[config.mk]
export PLATFORM = ihp-sg13g2
export DESIGN_NAME = inv_mixcolumn_iter_flat
export DESIGN_NICKNAME = d
export VERILOG_FILES = /design/src/rtl/inv_mixcolumn_iter_pkg.sv /design/src/rtl/inv_mixcolumn_iter_if.sv /design/src/rtl/inv_mixcolumn_word.sv /design/src/rtl/inv_mixcolumn_iter.sv /design/src/flat_wrapper.sv
export SDC_FILE = /design/constraint.sdc
export NUM_CORES = 1
export LEC_CHECK = 0
export ABC_AREA = 1
export CAP_MARGIN = 15
export CORE_MARGIN = 20
export CORE_UTILIZATION = 46
export CTS_CLUSTER_SIZE = 7
export DETAILED_ROUTE_END_ITERATION = 8
export DONT_BUFFER_PORTS = 1
export GPL_TIMING_DRIVEN = 0
export SLEW_MARGIN = 20
export SYNTH_ARGS = -nofsm -noshare
export SYNTH_HDL_FRONTEND = slang
export SYNTH_HIERARCHICAL = 1
export SYNTH_SLANG_ARGS = --single-unit
export TNS_END_PERCENT = 10
[constraint.sdc]
create_clock -name clk -period 5.8 [get_ports clk]
set_input_delay 0.58 -clock clk [delete_from_list [all_inputs] [get_ports clk]]
set_output_delay 0.58 -clock clk [all_outputs]
set_load 0.005 [all_outputs]
[src/rtl/inv_mixcolumn_iter_pkg.sv]
// ---------------------------------------------------------------------------
// aes_pkg
// Shared AES helpers for the decrypt-side column engines.
//   xtime    : multiply a GF(2^8) element by x (0x02), reducing mod 0x11B
//   gmul_inv : product of a byte with one of the InvMixColumns coefficients
//              (09, 0b, 0d, 0e), built only from chained xtime
//   NB, WORD_W, STATE_W : column count and widths of the AES state
// ---------------------------------------------------------------------------
package aes_pkg;

  localparam int NB      = 4;
  localparam int WORD_W  = 32;
  localparam int STATE_W = NB * WORD_W;

  typedef enum logic [1:0] {
    COEF_09,
    COEF_0B,
    COEF_0D,
    COEF_0E
  } coef_e;

  typedef enum logic [1:0] {
    ST_IDLE,
    ST_BUSY,
    ST_DONE
  } imc_state_e;

  function automatic logic [7:0] xtime(input logic [7:0] a);
    return {a[6:0], 1'b0} ^ (8'h1b & {8{a[7]}});
  endfunction

  // a*2, a*4, a*8 are formed once and XOR-combined per coefficient.
  function automatic logic [7:0] gmul_inv(input logic [7:0] a, input coef_e sel);
    logic [7:0] x2;
    logic [7:0] x4;
    logic [7:0] x8;
    logic [7:0] r;
    x2 = xtime(a);
    x4 = xtime(x2);
    x8 = xtime(x4);
    case (sel)
      COEF_09: r = x8 ^ a;
      COEF_0B: r = x8 ^ x2 ^ a;
      COEF_0D: r = x8 ^ x4 ^ a;
      default: r = x8 ^ x4 ^ x2;
    endcase
    return r;
  endfunction

endpackage

[src/rtl/inv_mixcolumn_iter_if.sv]
// ---------------------------------------------------------------------------
// inv_mixcolumn_iter_if
// Valid/ready bundle for the iterative InvMixColumns engine.
//   in_valid_i / in_ready_o / state_i    : input state handshake
//   out_valid_o / out_ready_i / state_o  : result handshake
//   busy_o                               : engine holds a state
// master = the side that feeds states and consumes results.
// slave  = the engine itself.
// ---------------------------------------------------------------------------
interface inv_mixcolumn_iter_if;
  import aes_pkg::*;

  logic               in_valid_i;
  logic               in_ready_o;
  logic [STATE_W-1:0] state_i;
  logic               out_valid_o;
  logic               out_ready_i;
  logic [STATE_W-1:0] state_o;
  logic               busy_o;

  modport master (
    output in_valid_i,
    output state_i,
    output out_ready_i,
    input  in_ready_o,
    input  out_valid_o,
    input  state_o,
    input  busy_o
  );

  modport slave (
    input  in_valid_i,
    input  state_i,
    input  out_ready_i,
    output in_ready_o,
    output out_valid_o,
    output state_o,
    output busy_o
  );

endinterface

[src/rtl/inv_mixcolumn_word.sv]
// ---------------------------------------------------------------------------
// inv_mixcolumn_word
// Purely combinational InvMixColumns of a single 32-bit column.
//   word_i : column, row r in bits [8r+7:8r]
//   word_o : transformed column, same packing
// ---------------------------------------------------------------------------
module inv_mixcolumn_word
  import aes_pkg::*;
(
  input  logic [WORD_W-1:0] word_i,
  output logic [WORD_W-1:0] word_o
);

  logic [7:0] s0, s1, s2, s3;

  assign s0 = word_i[7:0];
  assign s1 = word_i[15:8];
  assign s2 = word_i[23:16];
  assign s3 = word_i[31:24];

  assign word_o[7:0]   = gmul_inv(s0, COEF_0E) ^ gmul_inv(s1, COEF_0B) ^
                         gmul_inv(s2, COEF_0D) ^ gmul_inv(s3, COEF_09);
  assign word_o[15:8]  = gmul_inv(s0, COEF_09) ^ gmul_inv(s1, COEF_0E) ^
                         gmul_inv(s2, COEF_0B) ^ gmul_inv(s3, COEF_0D);
  assign word_o[23:16] = gmul_inv(s0, COEF_0D) ^ gmul_inv(s1, COEF_09) ^
                         gmul_inv(s2, COEF_0E) ^ gmul_inv(s3, COEF_0B);
  assign word_o[31:24] = gmul_inv(s0, COEF_0B) ^ gmul_inv(s1, COEF_0D) ^
                         gmul_inv(s2, COEF_09) ^ gmul_inv(s3, COEF_0E);

endmodule

[src/rtl/inv_mixcolumn_iter.sv]
// ---------------------------------------------------------------------------
// inv_mixcolumn_iter
// Iterative AES InvMixColumns: accepts a 128-bit state, transforms
// COLS_PER_CYCLE columns per clock and presents the result until taken.
//   clk, rst : clock, asynchronous active-high reset
//   bus      : slave side of inv_mixcolumn_iter_if
//              (in_valid_i/in_ready_o/state_i, out_valid_o/out_ready_i/
//               state_o, busy_o)
// Parameter COLS_PER_CYCLE : 1, 2 or 4 columns per clock.
// ---------------------------------------------------------------------------
module inv_mixcolumn_iter
  import aes_pkg::*;
#(
  parameter int COLS_PER_CYCLE = 1
) (
  input  logic                 clk,
  input  logic                 rst,
  inv_mixcolumn_iter_if.slave  bus
);

  if (!(COLS_PER_CYCLE == 1 || COLS_PER_CYCLE == 2 || COLS_PER_CYCLE == 4)) begin : g_bad_param
    $error("inv_mixcolumn_iter: COLS_PER_CYCLE must be 1, 2 or 4");
  end

  // The 2-bit step wraps to 0 for 4 columns/cycle, which is exactly right.
  localparam logic [1:0] CNT_STEP = 2'(COLS_PER_CYCLE);
  localparam logic [1:0] CNT_LAST = 2'(NB - COLS_PER_CYCLE);

  imc_state_e         state_q, state_d;
  logic [1:0]         cnt_q, cnt_d;
  logic [STATE_W-1:0] in_q, in_d;
  logic [STATE_W-1:0] res_q, res_d;

  logic [1:0]        col_idx  [COLS_PER_CYCLE];
  logic [WORD_W-1:0] word_in  [COLS_PER_CYCLE];
  logic [WORD_W-1:0] word_out [COLS_PER_CYCLE];

  for (genvar g = 0; g < COLS_PER_CYCLE; g++) begin : g_col
    assign col_idx[g] = cnt_q + 2'(g);
    assign word_in[g] = in_q[{col_idx[g], 5'b0} +: WORD_W];

    inv_mixcolumn_word u_word (
      .word_i (word_in[g]),
      .word_o (word_out[g])
    );
  end

  always_ff @(posedge clk or posedge rst) begin
    if (rst) begin
      state_q <= ST_IDLE;
    end else begin
      state_q <= state_d;
    end
  end

  always_comb begin
    state_d = state_q;
    case (state_q)
      ST_IDLE: if (bus.in_valid_i)     state_d = ST_BUSY;
      ST_BUSY: if (cnt_q == CNT_LAST)  state_d = ST_DONE;
      ST_DONE: if (bus.out_ready_i)    state_d = ST_IDLE;
      default:                         state_d = ST_IDLE;
    endcase
  end

  always_comb begin
    bus.in_ready_o  = 1'b0;
    bus.out_valid_o = 1'b0;
    bus.busy_o      = 1'b0;
    case (state_q)
      ST_IDLE: bus.in_ready_o = 1'b1;
      ST_BUSY: bus.busy_o     = 1'b1;
      ST_DONE: begin
        bus.out_valid_o = 1'b1;
        bus.busy_o      = 1'b1;
      end
      default: bus.in_ready_o = 1'b0;
    endcase
  end

  // Datapath: the input copy is frozen for the whole pass so later columns
  // read original bytes; the result register only changes in BUSY.
  always_comb begin
    cnt_d = cnt_q;
    in_d  = in_q;
    res_d = res_q;
    case (state_q)
      ST_IDLE: begin
        if (bus.in_valid_i) begin
          in_d  = bus.state_i;
          cnt_d = 2'd0;
        end
      end
      ST_BUSY: begin
        for (int i = 0; i < COLS_PER_CYCLE; i++) begin
          res_d[{col_idx[i], 5'b0} +: WORD_W] = word_out[i];
        end
        cnt_d = cnt_q + CNT_STEP;
      end
      ST_DONE: begin
        if (bus.out_ready_i) cnt_d = 2'd0;
      end
      default: cnt_d = 2'd0;
    endcase
  end

  always_ff @(posedge clk or posedge rst) begin
    if (rst) begin
      cnt_q <= 2'd0;
      in_q  <= '0;
      res_q <= '0;
    end else begin
      cnt_q <= cnt_d;
      in_q  <= in_d;
      res_q <= res_d;
    end
  end

  assign bus.state_o = res_q;

endmodule

[src/flat_wrapper.sv]
// flat-port wrapper written by rule: the top's interface ports become plain ports
module inv_mixcolumn_iter_flat import aes_pkg::*;
#(
  parameter int COLS_PER_CYCLE = 1
)
  (clk, rst, bus_in_valid_i, bus_state_i, bus_out_ready_i, bus_in_ready_o, bus_out_valid_o, bus_state_o, bus_busy_o);
  inv_mixcolumn_iter_if bus_i ();
  input  logic clk;
  input  logic rst;
  input wire logic [$bits(bus_i.in_valid_i)-1:0] bus_in_valid_i;
  input wire logic [$bits(bus_i.state_i)-1:0] bus_state_i;
  input wire logic [$bits(bus_i.out_ready_i)-1:0] bus_out_ready_i;
  output wire logic [$bits(bus_i.in_ready_o)-1:0] bus_in_ready_o;
  output wire logic [$bits(bus_i.out_valid_o)-1:0] bus_out_valid_o;
  output wire logic [$bits(bus_i.state_o)-1:0] bus_state_o;
  output wire logic [$bits(bus_i.busy_o)-1:0] bus_busy_o;
  assign bus_i.in_valid_i = bus_in_valid_i;
  assign bus_i.state_i = bus_state_i;
  assign bus_i.out_ready_i = bus_out_ready_i;
  assign bus_in_ready_o = bus_i.in_ready_o;
  assign bus_out_valid_o = bus_i.out_valid_o;
  assign bus_state_o = bus_i.state_o;
  assign bus_busy_o = bus_i.busy_o;
  inv_mixcolumn_iter #(.COLS_PER_CYCLE(COLS_PER_CYCLE)) u_core (.clk(clk), .rst(rst), .bus(bus_i));
endmodule
==> impl_metrics.tcl, run 1 <==
set metrics [dict create \
    status "finished, final reports clean" \
    finalHoldViolCount 0 \
    grt_pass1_vias 11000 \
    wl_metal4_um 1960 \
    viasPerCell 6.25 \
    overflow 0 \
    n_tap_cell 0 \
    ctsHtreeMaxLevel 3 \
    netlist_top_cells_count "341 x nand2_1, 260 x dfrbpq_1, 258 x o21ai_1" \
    worst_pin_slew_ps 480 \
    synth_seq_cells 260 \
    clock_path_buffers 3 \
    drive_gt1_frac 0.0773 \
    ctsResizeCount 0 \
    clk_latency_ps 310 \
    path_max_fanout 8 \
    synthTopCellsByArea "dfrbpq_1 51%, xnor2_1 13%, nand2_1 10%" \
    yosysMostFrequentCell "nand2_1" \
    dieArea_mm2 0.0739 \
    grt_max_degree 9 \
    cts.clk_slew.worst_paths_ps 20 \
    worst_ep_required_time_ps 5960 \
    grt_use_total 0.105 \
    syn_area_mm2 0.0247 \
    netlist.area_leader.share 0.515 \
    start_util 0.471 \
    postCtsSetupRepairBufs 0 \
    area_growth_pct 11.8 \
    synth.distinct_cells 20 \
    stdcell_count 1694 \
    cp.arrival_ps 3150 \
    finalMaxSlewViolations 0 \
    initialDrtViolationCount 620 \
    crit_path_end_kind "flip-flop" \
    core.rowCount 60 \
    fmax_mhz 334 \
    synth_fp_nets 1659 \
    io_buffer_count 0 \
    cts_made_buffers 47 \
    antenna_cells 0 \
    synth_cells 1527 \
    rsz0062_at_grt "no" \
    yosysWarnings 5 \
    place_hpwl_um 49300 \
    postSynthAreaPerCell_um2 16.2 \
    ctsHoldBuffers 0 \
    maxCapViolations 0 \
    drcViolationCount 0 \
    period_minus_slack_ps 2990 \
    dp.cells 1643 \
    cts-root-buf "buf_8" \
    ant_nets 0 \
    first_pass_iters 4 \
    fin_crit_sh 0.516 \
    io_pins 263 \
    yosys.area.top_type "dfrbpq_1" \
    yosysSeqAreaShare 0.515 \
    worst_hold_path_type "flip-flop to flip-flop" \
    vias 10600 \
    worstSetupStartpointType "flip-flop" \
    cts_tree "built" \
    antenna_found_initial 0 \
    grt_pass1_wl_um 87000 \
    slew_headroom 0.809 \
    drt-metal2-wl_um 30300 \
    gp_congestion 0.561 \
    core-area_mm2 0.0525 \
    die_x_um 272 \
    wl_um 60300 \
    drv_fanout 0 \
    avgRoutedWirePerCell_um 35.6 \
    ys.flop_type "dfrbpq_1" \
    wl_metal3_um 28000 \
    nets 1824 \
    setup_viol 0 \
    die_h_um 272 \
    path_class "flip-flop to flip-flop" \
    cts.sinks 260 \
    fin_skew_ps 10.8 \
]
[final cells by class]
cell class | count | area (um2)
buffer | 88 | 1220
clock buffer | 50 | 2070
clock inverter | 1 | 5.44
fill | 2864 | 24800
inverter | 187 | 1020
multi-input combinational | 992 | 9760
sequential | 260 | 12700
timing repair buffer | 116 | 842
[state kept, by name (all words and copies together) (netlist names)]
name                cells
u_core/in_q           128
u_core/cnt_q            2
u_core/state_q          2
u_core/bus.state_o    128
[layout by cell type (no fill, tap or decap)]
master / n
nand2_1: 341
dfrbpq_1: 260
o21ai_1: 258
xnor2_1: 222
inv_1: 187
buf_1: 133
a21oi_1: 49
buf_16: 42
buf_4: 39
a22oi_1: 32
xor2_1: 24
buf_8: 23
nand3_1: 20
nor2_1: 19
buf_2: 17
nor2b_1: 16
nand2_2: 6
nor2_2: 3
nand2b_1: 2
inv_2: 1
[final timing paths]
| kind | to | slack (ps) | startpoint | depth (start not counted) |
|---|---|---|---|---|
| setup / recovery | u_core/bus.state_o[5] | 2810 | u_core/cnt_q[0] | 16 |
| hold / removal | u_core/in_q[116] | 290 | u_core/in_q[116] | 2 |
| setup reg to reg | u_core/bus.state_o[5] | 2810 | u_core/cnt_q[0] | 16 |
| hold reg to reg | u_core/in_q[116] | 290 | u_core/in_q[116] | 2 |
| max in group asynchronous | u_core/in_q[86] | 4260 | rst | 6 |
| min in group asynchronous | u_core/in_q[9] | 810 | rst | 3 |
[per-stage QoR]
stage | hold slack, ps | cell area, um2 | TNS (ps) | worst slack [ps] | util
4_1_cts | 287 | 27700 | 0 | 2800 | 0.527
6_report | 285 | 27700 | 0 | 2810 | 0.527
2_1_floorplan | 265 | 24700 | 0 | 620 | -
3_3_place_gp | 275 | 24700 | -227700 | -977 | 0.471
5_1_grt | 295 | 27700 | 0 | 2570 | 0.527
3_5_place_dp | 280 | 25600 | 0 | 2820 | 0.487
[worst max-delay path: stages (launching register included)]
cell and delay (ps):
dfrbpq_1 180, buf_8 80, buf_8 70, buf_1 150
nor2_2 230, buf_1 150, buf_1 190, a22oi_1 120
nand2_1 90, buf_8 100, xnor2_1 370, xnor2_1 390
xor2_1 200, xnor2_1 150, xnor2_1 120, inv_1 110
o21ai_1 140
[routing by layer]
layer | vias up | GRT usage | part of all wire
Metal4 | 4 | 0.00386 | 0.033
Metal1 | 5357 | - | -
Metal5 | - | 0 | 0.00020
Metal3 | 252 | 0.173 | 0.46
Metal2 | 4976 | 0.254 | 0.50
[cell families after synthesis]
logic type | share of synthesized area
AND/OR/NAND/NOR | 0.124
AO/OA/AOI/OAI | 0.127
buffers and inverters | 0.0905
flip-flops | 0.515
XOR/XNOR | 0.144
Power of run 1 is left out: the tool's default activity adds up to more than one toggle a clock period on the data nets, which glitch-free logic cannot reach.
==> run 2, diff against run 1 <==
- PLACE_DENSITY: default -> 0.65
- clock period: 5.8 -> 2.69 ns (I/O delays scaled with it)
==> run 2 against run 1 <==
- final cell count grew 3.3%
- core utilization rose by 0.98 points
- register-to-register slack lost 2700 ps
- critical path depth grew 1
- worst setup slack got worse by 2700 ps
- via count up 3.0%
==> impl_metrics.tcl, run 2 (synthesized netlist as in run 1, its figures left out) <==
set metrics [dict create \
    place_ws_ps -272 \
    grt_max_degree 9 \
    avgRoutedWirePerCell_um 35.1 \
    place_hpwl_um 49700 \
    holdCritStartpoint "bus_state_i[95]" \
    io_buffer_count 0 \
    hold_depth 2 \
    worst_pin_slew_ps 373 \
    period_minus_slack_ps 2550 \
    cts.sinks 260 \
    cts-root-buf "buf_8" \
    fmax_mhz 392 \
    maxCapViolations 0 \
    fillers 2861 \
    fin_skew_ps 10.9 \
    min_delay_worst_endpoint "u_core/in_q[95]" \
    antenna_cells 0 \
    core.rowCount 60 \
    drcViolationCount 0 \
    clock_path_buffers 3 \
    cts_tree "built" \
    slew_headroom 0.851 \
    start_util 0.471 \
    final_cell_mix "334 x nand2_1, 260 x dfrbpq_1, 258 x o21ai_1" \
    path_class "flip-flop to flip-flop" \
    wl_um 61300 \
    cts.clk_slew.worst_paths_ps 30 \
    crit_path_end_kind "flip-flop" \
    viasPerCell 6.23 \
    area_growth_pct 13.9 \
    ctsHoldBuffers 0 \
    vias 10900 \
    overflow 0 \
    gp_congestion 0.565 \
    status "finished, final reports clean" \
    antenna_found_initial 0 \
    die_x_um 272 \
    core-area_mm2 0.0525 \
    finalHoldViolCount 0 \
    grt_use_total 0.106 \
    worst_hold_path_type "input pin to flip-flop" \
    setup_viol 0 \
    nets 1880 \
    worst_ep_required_time_ps 2860 \
    final_common_cell "nand2_1" \
    setup_ws_ps 140 \
    r2r-end "u_core/bus.state_o[77]" \
    die_h_um 272 \
    worstSetupStartpointType "flip-flop" \
    io_pins 263 \
    n_tap_cell 0 \
    initialDrtViolationCount 562 \
    clk_latency_ps 310 \
    hold_slack_ps 68.0 \
    cp.arrival_ps 2720 \
    fin_crit_sh 0.948 \
    timing.reg2reg.setup_slack_ps 140 \
    grt_pass1_vias 11100 \
    drv_fanout 0 \
    grt_pass1_wl_um 87600 \
    dieArea_mm2 0.0739 \
    finalMaxSlewViolations 0 \
    drive_gt1_frac 0.0971 \
    r2r_start "u_core/cnt_q[0]" \
    path_max_fanout 8 \
    ant_nets 0 \
    first_pass_iters 4 \
    ctsHtreeMaxLevel 3 \
    cts_made_buffers 47 \
    reg2reg_depth 17 \
]
==> run 2: critical path: stages, from the launching register on <==
cell and delay, ps:
dfrbpq_1 180, buf_8 80, buf_8 70, buf_2 120
nor2_2 140, buf_1 130, buf_2 140, a22oi_1 90
nand2_1 100, buf_2 170, xnor2_1 280, xnor2_1 170
buf_2 140, xnor2_1 110, xnor2_1 120, xnor2_1 150
inv_1 120, o21ai_1 110
==> run 2: timing repair <==
item	CTS	global route
setup endpoints to repair	94	104
pin swaps	18	16
setup buffers	32	25
resized for setup	10	16
==> run 2: how the worst max path moves through the flow <==
stage,start,end,slack (ps),depth (start not counted)
finish,u_core/cnt_q[0],u_core/bus.state_o[77],140,17
global route,u_core/cnt_q[0],u_core/bus.state_o[77],-20,17
CTS,u_core/cnt_q[0],u_core/bus.state_o[84],-20,19
detailed placement,u_core/cnt_q[0],u_core/bus.state_o[105],-270,17
global placement,u_core/cnt_q[0],u_core/bus.state_o[2],10,14
floorplan,u_core/cnt_q[0],u_core/bus.state_o[117],680,14
==> run 2: per-layer routing <==
metal,vias to the layer above,routed length [um],track usage
Metal5,-,4,0
Metal4,2,1790,0.00135
Metal3,238,29000,0.177
Metal2,5208,30500,0.254
Metal1,5462,-,-
==> run 2: through the flow <==
| stage | setup TNS, ps | instance area, um2 | instances | util |
|---|---|---|---|---|
| 6_report | 0 | 28200 | 1750 | 0.537 |
| 5_1_grt | -80.5 | 28200 | 1750 | 0.537 |
| 4_1_cts | -22.4 | 27900 | 1725 | 0.532 |
| 3_5_place_dp | -13310 | 25600 | 1642 | 0.487 |
| 3_3_place_gp | 0 | 24700 | 1527 | 0.472 |
| 2_1_floorplan | 0 | 24700 | 1527 | - |
==> run 2: final cells by class <==
cell class	instances	area, um2	share of cell area
sequential	260	12700	0.452
multi-input combinational	992	9790	0.347
clock buffer	50	2070	0.0736
timing repair buffer	172	1310	0.0464
buffer	88	1230	0.0436
inverter	187	1030	0.0367
clock inverter	1	5.44	0.000193
Power of run 2 is left out for the same reason.
